### src/rtl/flip_sched_pkg.sv
// flip_sched_pkg: shared command record, scheduler state encoding and default watchdog limit for flip_scheduler
package flip_sched_pkg;
  localparam int CMD_ADDR_W = 8;
  localparam int CMD_IDX_W = 2;
  localparam int DEFAULT_TIMEOUT = 64;
  typedef struct packed {
    logic [CMD_ADDR_W-1:0] addr;
    logic [CMD_IDX_W-1:0] r1;
    logic [CMD_IDX_W-1:0] r2;
    logic [CMD_IDX_W-1:0] c1;
    logic [CMD_IDX_W-1:0] c2;
  } flip_cmd_t;
  typedef enum logic [2:0] {S_IDLE, S_CHECK, S_ISSUE, S_WAIT, S_RETIRE} sched_state_t;
endpackage

### src/rtl/flip_cmd_fifo.sv
// flip_cmd_fifo: DEPTH-entry synchronous command FIFO (push/din in, pop in, dout = head, full/empty out; pointers carry an extra wrap bit)
module flip_cmd_fifo import flip_sched_pkg::*; #(
  parameter type T = flip_cmd_t,
  parameter int DEPTH = 4
) (
  input  logic clk,
  input  logic reset,
  input  logic push,
  input  T     din,
  input  logic pop,
  output T     dout,
  output logic full,
  output logic empty
);
  localparam int AW = $clog2(DEPTH);
  T mem [DEPTH];
  logic [AW:0] wr_ptr, rd_ptr;
  assign empty = wr_ptr == rd_ptr;
  assign full = wr_ptr == {~rd_ptr[AW], rd_ptr[AW-1:0]};
  assign dout = mem[rd_ptr[AW-1:0]];
  always_ff @(posedge clk or negedge reset)
    if (!reset) begin
      wr_ptr <= '0;
      rd_ptr <= '0;
    end else begin
      if (push && !full) wr_ptr <= wr_ptr + 1'b1;
      if (pop && !empty) rd_ptr <= rd_ptr + 1'b1;
    end
  always_ff @(posedge clk)
    if (push && !full) mem[wr_ptr[AW-1:0]] <= din;
endmodule

### src/rtl/flip_scheduler.sv
// flip_scheduler: buffers flip commands (cmd_valid/cmd_ready/cmd_*) and issues them one at a time to the flip controller (fc_start/fc_*/fc_done), reporting busy/done_count/skip_count/err_timeout; FLIP_SCHED_WATCHDOG_EN builds the WAIT timeout
module flip_scheduler import flip_sched_pkg::*; #(
  parameter int DEPTH = 4,
  parameter int ADDR_WIDTH = 8,
  parameter int IDX_WIDTH = 2,
  parameter int TIMEOUT_CYCLES = DEFAULT_TIMEOUT
) (
  input  logic                  clk,
  input  logic                  reset,
  input  logic                  cmd_valid,
  output logic                  cmd_ready,
  input  logic [ADDR_WIDTH-1:0] cmd_addr,
  input  logic [IDX_WIDTH-1:0]  cmd_r1,
  input  logic [IDX_WIDTH-1:0]  cmd_r2,
  input  logic [IDX_WIDTH-1:0]  cmd_c1,
  input  logic [IDX_WIDTH-1:0]  cmd_c2,
  output logic                  fc_start,
  output logic [ADDR_WIDTH-1:0] fc_base_addr,
  output logic [IDX_WIDTH-1:0]  fc_r1,
  output logic [IDX_WIDTH-1:0]  fc_r2,
  output logic [IDX_WIDTH-1:0]  fc_c1,
  output logic [IDX_WIDTH-1:0]  fc_c2,
  input  logic                  fc_done,
  output logic                  busy,
  output logic [7:0]            done_count,
  output logic [7:0]            skip_count,
  output logic                  err_timeout
);
  typedef struct packed {
    logic [ADDR_WIDTH-1:0] addr;
    logic [IDX_WIDTH-1:0] r1;
    logic [IDX_WIDTH-1:0] r2;
    logic [IDX_WIDTH-1:0] c1;
    logic [IDX_WIDTH-1:0] c2;
  } cmd_t;
  cmd_t in_cmd, head;
  sched_state_t state;
  logic full, empty, push, pop, degen, timeout;
  assign in_cmd = '{addr: cmd_addr, r1: cmd_r1, r2: cmd_r2, c1: cmd_c1, c2: cmd_c2};
  assign cmd_ready = !full;
  assign push = cmd_valid && !full;
  assign degen = (head.r1 == head.r2) || (head.c1 == head.c2);
  assign pop = (state == S_CHECK && degen) || state == S_RETIRE || timeout;
  assign fc_start = state == S_ISSUE;
  assign busy = !empty || state != S_IDLE;
  assign {fc_base_addr, fc_r1, fc_r2, fc_c1, fc_c2} = (state == S_IDLE) ? '0 : head;
  flip_cmd_fifo #(.T(cmd_t), .DEPTH(DEPTH)) u_fifo (
    .clk(clk),
    .reset(reset),
    .push(push),
    .din(in_cmd),
    .pop(pop),
    .dout(head),
    .full(full),
    .empty(empty)
  );
  always_ff @(posedge clk or negedge reset)
    if (!reset) begin
      state <= S_IDLE;
      done_count <= '0;
      skip_count <= '0;
    end else
      case (state)
        S_IDLE: if (!empty) state <= S_CHECK;
        S_CHECK: begin
          state <= degen ? S_IDLE : S_ISSUE;
          if (degen) skip_count <= skip_count + 8'd1;
        end
        S_ISSUE: state <= S_WAIT;
        S_WAIT: state <= fc_done ? S_RETIRE : timeout ? S_IDLE : S_WAIT;
        S_RETIRE: begin
          state <= S_IDLE;
          done_count <= done_count + 8'd1;
        end
        default: state <= S_IDLE;
      endcase
`ifdef FLIP_SCHED_WATCHDOG_EN
  localparam int WD_W = $clog2(TIMEOUT_CYCLES + 1);
  logic [WD_W-1:0] wd_cnt;
  logic err_q;
  assign timeout = state == S_WAIT && !fc_done && wd_cnt == WD_W'(TIMEOUT_CYCLES - 1);
  assign err_timeout = err_q;
  always_ff @(posedge clk or negedge reset)
    if (!reset) begin
      wd_cnt <= '0;
      err_q <= 1'b0;
    end else begin
      wd_cnt <= (state == S_WAIT) ? wd_cnt + 1'b1 : '0;
      if (timeout) err_q <= 1'b1;
    end
`else
  assign timeout = 1'b0;
  assign err_timeout = 1'b0;
`endif
endmodule

### config.mk
export PLATFORM = ihp-sg13g2
export DESIGN_NAME = flip_scheduler
export DESIGN_NICKNAME = d
export VERILOG_FILES = /design/src/rtl/flip_sched_pkg.sv /design/src/rtl/flip_cmd_fifo.sv /design/src/rtl/flip_scheduler.sv
export SDC_FILE = /design/constraint.sdc
export NUM_CORES = 1
export LEC_CHECK = 0
export BUFFER_PORTS_ARGS = -buffer_cell sg13g2_buf_4
export CAP_MARGIN = 30
export CORE_ASPECT_RATIO = 1.5
export CORE_UTILIZATION = 25
export CTS_BUF_LIST = sg13g2_buf_16
export CTS_CLUSTER_SIZE = 8
export DETAILED_ROUTE_END_ITERATION = 6
export PLACE_DENSITY_LB_ADDON = 0.2
export SYNTH_ARGS = -nofsm -noshare
export SYNTH_HDL_FRONTEND = slang
export SYNTH_SLANG_ARGS = --single-unit
export TNS_END_PERCENT = 100
### constraint.sdc
create_clock -name clk -period 1.7 [get_ports clk]
set_input_delay 0.34 -clock clk [delete_from_list [all_inputs] [get_ports clk]]
set_output_delay 0.34 -clock clk [all_outputs]
set_load 0.05 [all_outputs]
### Word level (Yosys, flattened, before mapping)

Memory sizes are Yosys's and may differ from the RTL's.
Cells that the tools add are included.

| operators by class | value |
|---|---|
| equal/unequal tests | 9 |
| reduce and logical (&&, ||, !) cells | 12 |
| add/subtract/negate cells | 4 |
| multiplexer cells | 7 |
| bitwise gates (word level) | 1 |

Operators with widths:

| operator | number |
|---|---|
| 8-bit by 1-bit adder with 8-bit output (second input constant) | 2 |
| 16-bit 2-to-1 mux | 1 |
| 3-bit one-hot mux with 4 select lines | 1 |
| 3-bit by 1-bit adder with 3-bit output (second input constant) | 2 |
| 3-bit by 2-bit == test with 1-bit output (second input constant) | 2 |
| 3-bit == test | 2 |
| 3-bit 2-to-1 mux | 2 |
| 2-bit == test | 2 |
| 1-bit logical AND | 4 |
| 3-bit by 1-bit == test with 1-bit output (second input constant) | 1 |
| 3-bit == test (second input constant) | 1 |
| 3-bit logical NOT | 1 |
| 1-bit logical OR | 3 |
| 3-bit nonzero test | 1 |
| 1-bit logical NOT | 2 |
| 1-bit 2-to-1 mux | 2 |
| 2-bit 2-to-1 mux | 1 |
| 2-bit inequality test (second input constant) | 1 |
| 2-bit AND reduction | 1 |
| 1-bit inverter | 1 |

| word-level totals | value |
|---|---|
| memories kept | 1 |
| logic and storage cells | 39 |
| bits of input ports | 20 |
| bits in registers | 25 |
| bits in writable memories | 64 |
| output and inout port bits | 36 |

Memories:

| memory | words | bits a word | read ports | clocked after Yosys merged registers in | write ports | RTL line | source |
|---|---|---|---|---|---|---|---|
| u_fifo.mem | 4 | 16 | 1 | 0 | 1 | flip_cmd_fifo.sv:16 | `T mem [DEPTH];` |

### Logic depth before layout (Yosys ltp)

Gate-level depths: netlist of the first run.

| depth | value |
|---|---|
| depth in word-level cells | 7 |
| mapped depth | 8 |
| gate-level depth less buffers | 5 |

### By module

A second synthesis of the first run with hierarchy kept.

| second synthesis, totals | value |
|---|---|
| cells, all modules | 304 |
| area total of the unflattened synthesis | 7638.5 sq um |

Modules (own cells, without submodules):

| module | instances | area each (sq um) | seq. area each (sq um) | cells an instance |
|---|---|---|---|---|
| flip_cmd_fifo | 1 | 5706.3 | 3429.2 | 194 |
| flip_scheduler | 1 | 1932.3 | 930.8 | 110 |

### Worst setup path after synthesis of the first run

Ideal clock, no wire load.

| path | value |
|---|---|
| path kind | flip-flop to flip-flop |
| start point | register u_fifo.rd_ptr[0] |
| end point | memory u_fifo.mem[2][10] (netlist bit) |
| stages on the path, launching flop included | 8 |
| path buffers | 3 |
| library setup time | 0.122 ns |
| data arrival time | 1.465 ns |
| data required time | 1.578 ns |
| period minus slack after synthesis | 1.587 ns |
| setup slack | 0.113 ns |
| cell sequence | dfrbpq_1 > buf_16 > xnor2_1 > nand3b_1 > nand4_1 > buf_2 > buf_2 > mux2_1 |

| on the way | value |
|---|---|
| word-level cells in the longest chain between the ends | 6 |

Ends and longest elaborated chain:

| item | RTL line | source |
|---|---|---|
| start: declaration | flip_cmd_fifo.sv:17 | `logic [AW:0] wr_ptr, rd_ptr;` |
| start signal: assignment | flip_cmd_fifo.sv:27 | `if (pop && !empty) rd_ptr <= rd_ptr + 1'b1;` |
| 3-bit == test * | flip_cmd_fifo.sv:19 | `assign full = wr_ptr == {~rd_ptr[AW], rd_ptr[AW-1:0]};` |
| 1-bit logical NOT * | -- |  |
| net cmd_ready | flip_scheduler.sv:11 | `output logic cmd_ready,` |
| 1-bit logical AND | flip_scheduler.sv:41 | `assign push = cmd_valid && !full;` |
| 1-bit logical AND * | flip_cmd_fifo.sv:30 | `if (push && !full) mem[wr_ptr[AW-1:0]] <= din;` |
| 1-bit 2-to-1 mux * | flip_cmd_fifo.sv:30 |  |
| 1-bit 2-to-1 mux (implied by the code) * | flip_cmd_fifo.sv:30 |  |
| end: declaration | flip_cmd_fifo.sv:16 |  |

The timed path passes the listed nets; every way through them passes the cells marked *.

### Final worst setup path of the first run

| path | value |
|---|---|
| start point | register u_fifo.rd_ptr[1] |
| end point | output fc_base_addr[4] |

| on the way | value |
|---|---|
| word-level cells in the longest chain between the ends | 2 |

Ends and longest elaborated chain:

| item | RTL line | source |
|---|---|---|
| memory read 4 x 16 bit | -- |  |
| 16-bit 2-to-1 mux | flip_scheduler.sv:46 | `assign {fc_base_addr, fc_r1, fc_r2, fc_c1, fc_c2} = (state == S_IDLE) ? '0 : head;` |
| end: declaration | flip_scheduler.sv:18 | `output logic [ADDR_WIDTH-1:0] fc_base_addr,` |

No other way between the ends.

==> results of run 1 <==
cell type report:
class | count | area [µm²] | share of cell area [%]
Inverter | 5 | 27.2 | 0.281
Multi-Input combinational cell | 186 | 2930 | 30.3
Sequential cell | 89 | 4360 | 45.1
Clock buffer | 17 | 771 | 7.97
Clock inverter | 7 | 38.1 | 0.394
Timing Repair Buffer | 84 | 1080 | 11.1
Tie cell | 65 | 472 | 4.88
worst max-delay path: cells and delay by family (launching register included):
family | cells | cell delay [ns]
buf+inv | 3 | 0.49
flops | 1 | 0.28
mux | 1 | 0.12
simple gates | 1 | 0.12
cells by family after synthesis:
kind of cell	count (synthesis)
flops	89
mux	80
simple gates	71
xor+xnor	27
buf+inv	22
compound gates	8
other cells	2
routing by layer:
layer	global-route usage (%)	part of all wire, %	routed length, µm	vias to the layer above
Metal1	-	-	-	1385
Metal2	11.5	57	7920	1155
Metal3	6.79	43	5910	15
Metal4	0	0.55	77	0
Metal5	0	0	0	-
metrics by stage:
stage	instances	cell area (µm²)	setup WS, ns
finish	453	9680	0.141
global route	453	9680	0.00522
CTS	453	9670	0.0906
detailed placement	429	8860	0.153
global placement	429	8860	0.144
floorplan	362	8050	0.113
what timing repair did:
item / CTS / global route
gates cloned: 0 / 0
gates resized for setup: 2 / 1
setup endpoints to repair: 5 / 2
state kept, by name, summed over array words and instances (netlist names):
register	count
skip_count	8
done_count	8
state	3
u_fifo.wr_ptr	3
u_fifo.rd_ptr	3
u_fifo.mem	64
layout by cell type, fill, tap and decap left out, drive strengths merged, types with 6 or more instances in the layout:
master	instances
mux4	16
xor2	6
buf	101
nor2	9
tiehi	64
inv	12
xnor2	21
nand2	10
nor3	6
mux2	64
nand3	7
nor2b	17
dfrbpq	89
report_power, final:
group	switching (W)	internal (W)	total, W
Clock	0.000658	0.00145	0.00211
Combinational	0.00205	0.00209	0.00414
Sequential	0.000425	0.00417	0.00460
Total	0.00313	0.00772	0.0109
path summary, 6_finish.rpt:
check,start,endpoint
setup / recovery,u_fifo.rd_ptr[1]$_DFFE_PN0P_,fc_base_addr[4]
hold reg to reg,done_count[7]$_DFFE_PN0P_,done_count[7]$_DFFE_PN0P_
setup reg to reg,u_fifo.rd_ptr[1]$_DFFE_PN0P_,u_fifo.mem[1][9]$_DFFE_PP_
max in group asynchronous,reset,done_count[3]$_DFFE_PN0P_
min in group asynchronous,reset,skip_count[2]$_DFFE_PN0P_
hold / removal,done_count[7]$_DFFE_PN0P_,done_count[7]$_DFFE_PN0P_
==> flow_summary.json, run 1 <==
{
  "slowest_delay_ns": 0.28,
  "clk_path_buf_depth": 2,
  "die_x_um": 177,
  "cap_violations": 0,
  "grt_pass1_vias": 2892,
  "slew_violations": 0,
  "start_util_pct": 25.3,
  "vias": 2555,
  "maxSlewHeadroom_pct": 78.4,
  "wl_per_cell_um": 30.7,
  "synthMuxAreaShare_pct": 23.3,
  "synth_largest_area_cell": "dfrbpq_1",
  "grt_antenna_before_repair": 0,
  "diodes": 0,
  "violations": "max-fanout violations",
  "fillers": 1934,
  "min_period_ns": 1.56,
  "die_h_um": 248,
  "hold_violations": 0,
  "cts_buffers": 17,
  "area_growth_pct": 27.4,
  "tap_cells": 0,
  "dp_hpwl_mm": 10.8,
  "peakVddDrop_uv": 7580,
  "yosysUniqueCellTypes": 31,
  "fin_util_pct": 32.3,
  "yosys-top-cells-count": "dfrbpq_1 (89), mux2_1 (64), xnor2_1 (21)",
  "cts-htree-levels": 4,
  "syn_area_mm2": 0.00760,
  "drt_first_iter_violations": 93,
  "grt_start_max_net_pins": 17,
  "yosys_warnings": 1,
  "synthXorXnorAreaFrac_pct": 5.16,
  "crit_path_end_kind": "output port",
  "worstSetupPathType": "reg -> out",
  "critPathArrivalTime_ns": 1.22,
  "cts_tree": "done",
  "rows": 56,
  "routed_wl_mm": 13.9,
  "finalCritPeriodShare_pct": 91.7,
  "cts_root_buf": "buf_16",
  "syn_inst": 299,
  "track_usage_pct": 4.45,
  "cts_num_sinks": 89,
  "synth.top_cell.area_share_pct": 57.4,
  "fin_skew_ns": 0.00366,
  "seq_area_frac_synth_pct": 57.4,
  "viasPerCell": 5.64,
  "nets": 468,
  "io_pins": 56,
  "synth_ff_type": "dfrbpq_1",
  "fin_hold_ws_ns": 0.277,
  "ant_nets": 0,
  "r2r_setup_slack_ns": 0.16,
  "gr-total-overflow": 0,
  "post_cts.repair.setup_buffers": 0,
  "min_path_cells": 1,
  "gp_congestion": 0.473,
  "cp.required_ns": 1.36,
  "setup_tns_ns": 0,
  "drive_above_1_share_pct": 19.4,
  "setup_viol": 0,
  "p_total_w": 0.0109,
  "cpMaxStageDelayCell": "dfrbpq_1",
  "first_pass_iters": 5,
  "cp-start-kind": "flip-flop",
  "dieArea_mm2": 0.0441,
  "max_clock_freq_mhz": 641,
  "cp_max_fo": 6,
  "rsz0062_at_grt": "no",
  "p_leak_nw": 1330,
  "cts_hold_buffers": 0,
  "clk_pin_slew_ns": 0.03,
  "synth_area_per_cell_um2": 25.4,
  "synth.most_common_cell": "dfrbpq_1",
  "path_cells": "buf_1 > buf_2 > mux4_1 > nor2b_1 > buf_4",
  "coreArea_mm2": 0.0300,
  "clkLatencyLatePin_ns": 0.21,
  "grt_pass1_wl_mm": 21.2,
  "synthSimpleGateAreaFrac_pct": 9.01,
  "drc": 0,
  "min_path_type": "reg -> reg",
  "place.port_buffers": 54,
  "synthTopCellsByArea": "dfrbpq_1 (57%), mux2_1 (15%), mux4_1 (8.0%)",
  "powerDensity_mw_per_mm2": 1120,
  "worst-r2r-cell-count": 6,
  "status": "finished with violations",
  "drv_fanout": 1,
  "synth_compound_area_share_pct": 1.00,
  "ys_seq_elements": 89,
  "synth_comb_area_leader": "multiplexers",
  "tightest_slew_ns": 0.543
}
(Power assumes the default switching activity.)
==> inputs of run 2 (changes only) <==
--- a/config.mk
+++ b/config.mk
@@ -5,6 +5,7 @@
 export SDC_FILE = /design/constraint.sdc
 export NUM_CORES = 1
 export LEC_CHECK = 0
+export ABC_AREA = 1
 export BUFFER_PORTS_ARGS = -buffer_cell sg13g2_buf_4
 export CAP_MARGIN = 30
 export CORE_ASPECT_RATIO = 1.5
@@ -12,7 +13,7 @@
 export CTS_BUF_LIST = sg13g2_buf_16
 export CTS_CLUSTER_SIZE = 8
 export DETAILED_ROUTE_END_ITERATION = 6
-export PLACE_DENSITY_LB_ADDON = 0.2
+export PLACE_DENSITY = 0.4
 export SYNTH_ARGS = -nofsm -noshare
 export SYNTH_HDL_FRONTEND = slang
 export SYNTH_SLANG_ARGS = --single-unit
==> run 2 against run 1 <==
  * The flow still finishes with violations (max-fanout violations)
  * Wire length grew 16%
  * Largest cell class unchanged
  * Combinational power shrank 11%
  * First-iteration DRC count grew 61%
==> flow_summary.json, run 2 <==
{
  "fillers": 2185,
  "rsz0062_at_grt": "yes",
  "hold_violations": 0,
  "worstHoldStart": "done_count[7]$_DFFE_PN0P_",
  "die_x_um": 183,
  "rows": 58,
  "cp-start-kind": "flip-flop",
  "vias": 3545,
  "dieArea_mm2": 0.0473,
  "slew_violations": 0,
  "worstReg2RegStart": "u_fifo.rd_ptr[0]$_DFFE_PN0P_",
  "viasPerCell": 5.29,
  "grt_start_max_net_pins": 17,
  "gp_congestion": 0.476,
  "yosysUniqueCellTypes": 26,
  "drv_fanout": 1,
  "syn_area_mm2": 0.00826,
  "r2r_setup_slack_ns": 0.26,
  "tightest_slew_ns": 0.225,
  "coreArea_mm2": 0.0324,
  "syn_inst": 512,
  "holdPathEnd": "done_count[7]$_DFFE_PN0P_",
  "violations": "max-fanout violations",
  "setup_viol": 0,
  "cp_max_fo": 8,
  "seq_area_frac_synth_pct": 52.8,
  "p_total_w": 0.0102,
  "ys_seq_elements": 89,
  "cap_violations": 0,
  "seqCellArea_mm2": 0.00436,
  "drive_above_1_share_pct": 17.5,
  "setup_tns_ns": 0,
  "grt_pass1_vias": 3824,
  "final_cell_mix": "nand2_1 (107), dfrbpq_1 (87), o21ai_1 (74)",
  "status": "finished with violations",
  "fin_util_pct": 31.4,
  "r2r-end": "u_fifo.rd_ptr[0]$_DFFE_PN0P_",
  "finalNonFillerCells": 670,
  "nets": 685,
  "first_pass_iters": 4,
  "maxSlewHeadroom_pct": 91.0,
  "yosys-top-cells-count": "nand2_1 (107), dfrbpq_1 (89), o21ai_1 (74)",
  "yosys_warnings": 1,
  "multiInputGateArea_mm2": 0.00309,
  "die_h_um": 258,
  "gr-total-overflow": 0,
  "cts-htree-levels": 4,
  "synth_ff_type": "dfrbpq_1",
  "wl_per_cell_um": 24.2,
  "p_leak_nw": 1440,
  "cts_num_sinks": 89,
  "cp.required_ns": 1.36,
  "crit_path_end_kind": "output port",
  "area_growth_pct": 23.1,
  "powerDensity_mw_per_mm2": 1010,
  "diodes": 0,
  "min_path_type": "reg -> reg",
  "min_period_ns": 1.58,
  "synth.top_cell.area_share_pct": 52.8,
  "dp_hpwl_mm": 12.6,
  "synthTopCellsByArea": "dfrbpq_1 (53%), nand2_1 (9.4%), o21ai_1 (8.1%)",
  "crit_start": "u_fifo.rd_ptr[0]$_DFFE_PN0P_",
  "synth_area_per_cell_um2": 16.1,
  "io_pins": 56,
  "finalCritPeriodShare_pct": 92.9,
  "fin_hold_ws_ns": 0.279,
  "dp_cells": 643,
  "cts_buffers": 17,
  "clk_path_buf_depth": 2,
  "cts_root_buf": "buf_16",
  "layout_commonest_cell": "nand2_1",
  "peakVddDrop_uv": 16600,
  "min_path_cells": 1,
  "worst-r2r-cell-count": 15,
  "fin_skew_ns": 0.00822,
  "routed_wl_mm": 16.2,
  "drt_first_iter_violations": 150,
  "critPathArrivalTime_ns": 1.24,
  "place.port_buffers": 54,
  "cts_tree": "done",
  "clkLatencyLatePin_ns": 0.22,
  "synth.most_common_cell": "nand2_1",
  "largest_reg_flops": 64,
  "start_util_pct": 25.5,
  "worstSetupPathType": "reg -> out",
  "max_clock_freq_mhz": 633,
  "track_usage_pct": 4.84,
  "tap_cells": 0,
  "drc": 0,
  "grt_antenna_before_repair": 0,
  "ant_nets": 0,
  "synth_largest_area_cell": "dfrbpq_1",
  "clk_pin_slew_ns": 0.03,
  "grt_pass1_wl_mm": 25.1
}
==> run 2: cell count changes after synthesis, moves of 8 or more <==
cell / previous run / this run
nand2_1: 10 / 107
o21ai_1: 3 / 74
mux2_1: 64 / 0
nor2_1: 9 / 49
inv_1: 5 / 42
buf_8: 3 / 19
mux4_1: 16 / 0
a21oi_1: 3 / 17
nand2_2: 0 / 12
nand3_1: 7 / 17
a221oi_1: 0 / 8
nor3_1: 2 / 10
==> run 2: cell families after synthesis <==
logic type      share of synthesized area (%)
compound gates                           11.6
xor+xnor                                 3.69
buf+inv                                  9.75
flops                                    52.8
other cells                             0.176
simple gates                             22.1
==> run 2: power by group <==
group          switching (W)  total, W  internal (W)
Sequential          0.000385   0.00444       0.00405
Combinational        0.00230   0.00367       0.00137
Clock               0.000688   0.00214       0.00145
Total                0.00337    0.0102       0.00687
==> run 2: metrics by stage <==
step           setup slack (ns)  area [µm²]
5_1_grt                -0.00669       10200
4_1_cts                  0.0363       10100
3_3_place_gp             0.0972        9310
2_1_floorplan             0.217        8720
6_report                  0.120       10200
3_5_place_dp             0.0619        9310
==> run 2: critical path: stages (launching register included) <==
cell      delay (ns)
dfrbpq_2        0.24
buf_2           0.16
nor2_2          0.07
buf_2           0.11
nand2_1         0.05
nand2_1         0.04
nor2_1          0.05
nor2_1          0.12
buf_4           0.17
==> run 2: final cells by class <==
type	count	share of cell area [%]
multi-input cells	348	30.4
inverters	45	2.59
tie cells	65	4.64
repair buffers	99	11.5
flip-flops and latches	89	42.9
clock buffers	17	7.58
clock inverters	7	0.375
==> run 2: how the worst max path moves through the flow <==
stage	end	slack [ns]	cells past startpoint
final	fc_r1[0]	0.12	8
after floorplan	u_fifo.mem[3][12]$_DFFE_PP_	0.22	11
after global routing	fc_base_addr[7]	-0.007	7
after global placement	u_fifo.mem[2][15]$_DFFE_PP_	0.1	7
after CTS	fc_base_addr[7]	0.04	5
after detailed placement	u_fifo.mem[2][9]$_DFFE_PP_	0.06	7
==> run 2: timing repair <==
item / in CTS / in global routing
setup buffers: 1 / 2
hold buffers: 0 / 0
hold endpoints to repair: 0 / 0
pin swaps: 1 / 1
gates resized for setup: 4 / 5
setup endpoints to repair: 11 / 14
==> run 2: routing by layer <==
metal	wire length, µm	GRT usage [%]
Metal4	72	0.00952
Metal5	0	0
Metal2	9050	12.3
Metal3	7070	7.55
==> inputs of run 3 (changes only) <==
--- a/config.mk
+++ b/config.mk
@@ -9,11 +9,11 @@
 export BUFFER_PORTS_ARGS = -buffer_cell sg13g2_buf_4
 export CAP_MARGIN = 30
 export CORE_ASPECT_RATIO = 1.5
-export CORE_UTILIZATION = 25
+export CORE_UTILIZATION = 36
 export CTS_BUF_LIST = sg13g2_buf_16
 export CTS_CLUSTER_SIZE = 8
 export DETAILED_ROUTE_END_ITERATION = 6
-export PLACE_DENSITY = 0.4
+export PLACE_DENSITY = 0.53
 export SYNTH_ARGS = -nofsm -noshare
 export SYNTH_HDL_FRONTEND = slang
 export SYNTH_SLANG_ARGS = --single-unit
==> run 3 against run 2 <==
  * The run still ends with max-fanout violations unresolved
  * Utilization grew 14 points
  * Flip-flop and latch count is the same
  * Clock-buffer cell count is the same
==> flow_summary.json, run 3 (same netlist as run 2, synthesis figures left out) <==
{
  "status": "finished with violations",
  "violations": "max-fanout violations",
  "critPathBufInv": 3,
  "clockPowerShare_pct": 20.7,
  "vias": 3529,
  "largest_reg_flops": 64,
  "rows": 48,
  "r2r-end": "u_fifo.rd_ptr[0]$_DFFE_PN0P_",
  "p_leak_nw": 819,
  "wl_per_cell_um": 22.6,
  "gp_congestion": 0.502,
  "fin_util_pct": 45.5,
  "fin_hold_ws_ns": 0.283,
  "area_growth_pct": 23.4,
  "cts_buffers": 17,
  "track_usage_pct": 6.06,
  "holdPathEnd": "done_count[7]$_DFFE_PN0P_",
  "setup_tns_ns": 0,
  "cp_max_fo": 8,
  "fin_skew_ns": 0.00497,
  "cts_tree": "done",
  "swShare_pct": 32.4,
  "drt_first_iter_violations": 176,
  "crit_path_end_kind": "output port",
  "dieArea_mm2": 0.0350,
  "gr-total-overflow": 0,
  "clkLatencyLatePin_ns": 0.22,
  "place.port_buffers": 54,
  "min_period_ns": 1.54,
  "dp_hpwl_mm": 11.6,
  "worstReg2RegStart": "u_fifo.rd_ptr[1]$_DFFE_PN0P_",
  "drc": 0,
  "maxSlewHeadroom_pct": 86.8,
  "multiInputGateArea_mm2": 0.00309,
  "finalCritPeriodShare_pct": 90.3,
  "coreArea_mm2": 0.0224,
  "viasPerCell": 5.27,
  "worstHoldStart": "done_count[7]$_DFFE_PN0P_",
  "power.internal_w": 0.00690,
  "cp.required_ns": 1.36,
  "start_util_pct": 36.9,
  "cts_root_buf": "buf_16",
  "grt_pass1_vias": 3691,
  "cts_num_sinks": 89,
  "min_path_cells": 1,
  "clk_pin_slew_ns": 0.03,
  "cts_hold_buffers": 0,
  "die_x_um": 159,
  "cap_violations": 0,
  "fillers": 1381,
  "cpLargestDelayFamily": "buffers and inverters",
  "path_cells": "buf_2 > buf_2 > o21ai_1 > a21oi_1 > a221oi_1 > nor2_1 > buf_4",
  "io_pins": 56,
  "peakVddDrop_uv": 31800,
  "p_sw_w": 0.00331,
  "diodes": 0,
  "routed_wl_mm": 15.2,
  "die_h_um": 221,
  "slew_violations": 0,
  "p_comb_share_pct": 35.9,
  "grt_start_max_net_pins": 17,
  "grt_pass1_wl_mm": 23.7,
  "finalNonFillerCells": 670,
  "setup_viol": 0,
  "hold_violations": 0,
  "slowest_delay_ns": 0.25,
  "tightest_slew_ns": 0.330,
  "clk_path_buf_depth": 2,
  "seqPwrFrac_pct": 43.4,
  "grt_antenna_before_repair": 0,
  "cp_common_cell": "buf_2",
  "cp-start-kind": "flip-flop",
  "powerDensity_mw_per_mm2": 1000,
  "rsz0062_at_grt": "no",
  "critPathArrivalTime_ns": 1.20,
  "tap_cells": 0,
  "max_clock_freq_mhz": 651,
  "ant_nets": 0,
  "seqCellArea_mm2": 0.00436,
  "cts-htree-levels": 4,
  "final_cell_mix": "nand2_1 (107), dfrbpq_1 (87), o21ai_1 (74)",
  "first_pass_iters": 4,
  "wl_metal3_mm": 6.55,
  "crit_start": "u_fifo.rd_ptr[0]$_DFFE_PN0P_",
  "nets": 685,
  "placed_cell_area_mm2": 0.00936,
  "layout_commonest_cell": "nand2_1",
  "r2r_setup_slack_ns": 0.24,
  "worstSetupPathType": "reg -> out",
  "worst-r2r-cell-count": 13,
  "wl_metal2_mm": 8.50,
  "cpMaxStageDelayCell": "dfrbpq_2",
  "dr_wl_metal4_um": 132,
  "drive_above_1_share_pct": 17.3,
  "dp_cells": 644,
  "drv_fanout": 1,
  "finish.instance_area_mm2": 0.0102,
  "min_path_type": "reg -> reg"
}
## run 3: changes by cell type in the layout (fill, tap and decap cells not counted)
cell     previous run  this run
buf_2              14        12
buf_8               1         3
a21oi_1            16        17
a21oi_2             2         1
buf_1              27        28
buf_4              57        56
nor3_1             10         9
nor3_2              1         2
## run 3: worst max path at each step
stage / endpoint / slack, ns / cells after the start
global placement: fc_base_addr[7] / 0.20 / 7
detailed placement: u_fifo.rd_ptr[1]$_DFFE_PN0P_ / 0.19 / 13
global route: fc_base_addr[2] / 0.007 / 7
CTS: fc_base_addr[7] / 0.02 / 7
floorplan: u_fifo.mem[3][12]$_DFFE_PP_ / 0.22 / 11
finish: fc_base_addr[7] / 0.16 / 7
## run 3: layer usage
layer   track usage (%)  vias to the layer above  part of all wire, %
Metal1                -                     1954                    -
Metal2             15.9                     1553                   56
Metal3             9.14                       22                   43
Metal4                0                        0                 0.87
Metal5                0                        -                    0
## run 3: power groups by stage
stage,clock network (W),registers (W),logic (W)
finish,0.00211,0.00443,0.00367
global route,0.00223,0.00450,0.00405
CTS,0.00216,0.00444,0.00372
detailed placement,0,0.00445,0.00369
global placement,0,0.00443,0.00366
floorplan,0,0.00443,0.00270
## run 3: final cells by class
cell class / count / share of cell area [%]
Timing Repair Buffer: 99 / 11.7
Tie cell: 65 / 4.63
Multi-Input combinational cell: 348 / 30.3
Inverter: 45 / 2.58
Clock inverter: 7 / 0.374
Clock buffer: 17 / 7.56
Sequential cell: 89 / 42.8
## run 3: per-stage QoR
stage	worst slack, ns	total power [W]
finish	0.165	0.0102
global route	0.00713	0.0108
CTS	0.0172	0.0103
detailed placement	0.189	0.00814
global placement	0.199	0.00809
floorplan	0.217	0.00714
## run 3: worst reg2reg max path, stage by stage, from the launching register on
cell and delay, ns:
dfrbpq_2 0.23, nand2_2 0.08, buf_2 0.17, nor2b_1 0.06
nor2_1 0.14, nand2_2 0.07, xnor2_1 0.11, nand2_2 0.09
nand2_2 0.05, nand2_2 0.10, nand2_2 0.09, nand2_2 0.06
nand2_1 0.04, nand2_1 0.05
## run 3: repair_timing
item / CTS / global route
gates resized for setup: 1 / 5
setup buffers: 2 / 0
endpoints found under the setup margin: 6 / 12
pin swaps: 1 / 0
endpoints found under the hold margin: 0 / 0
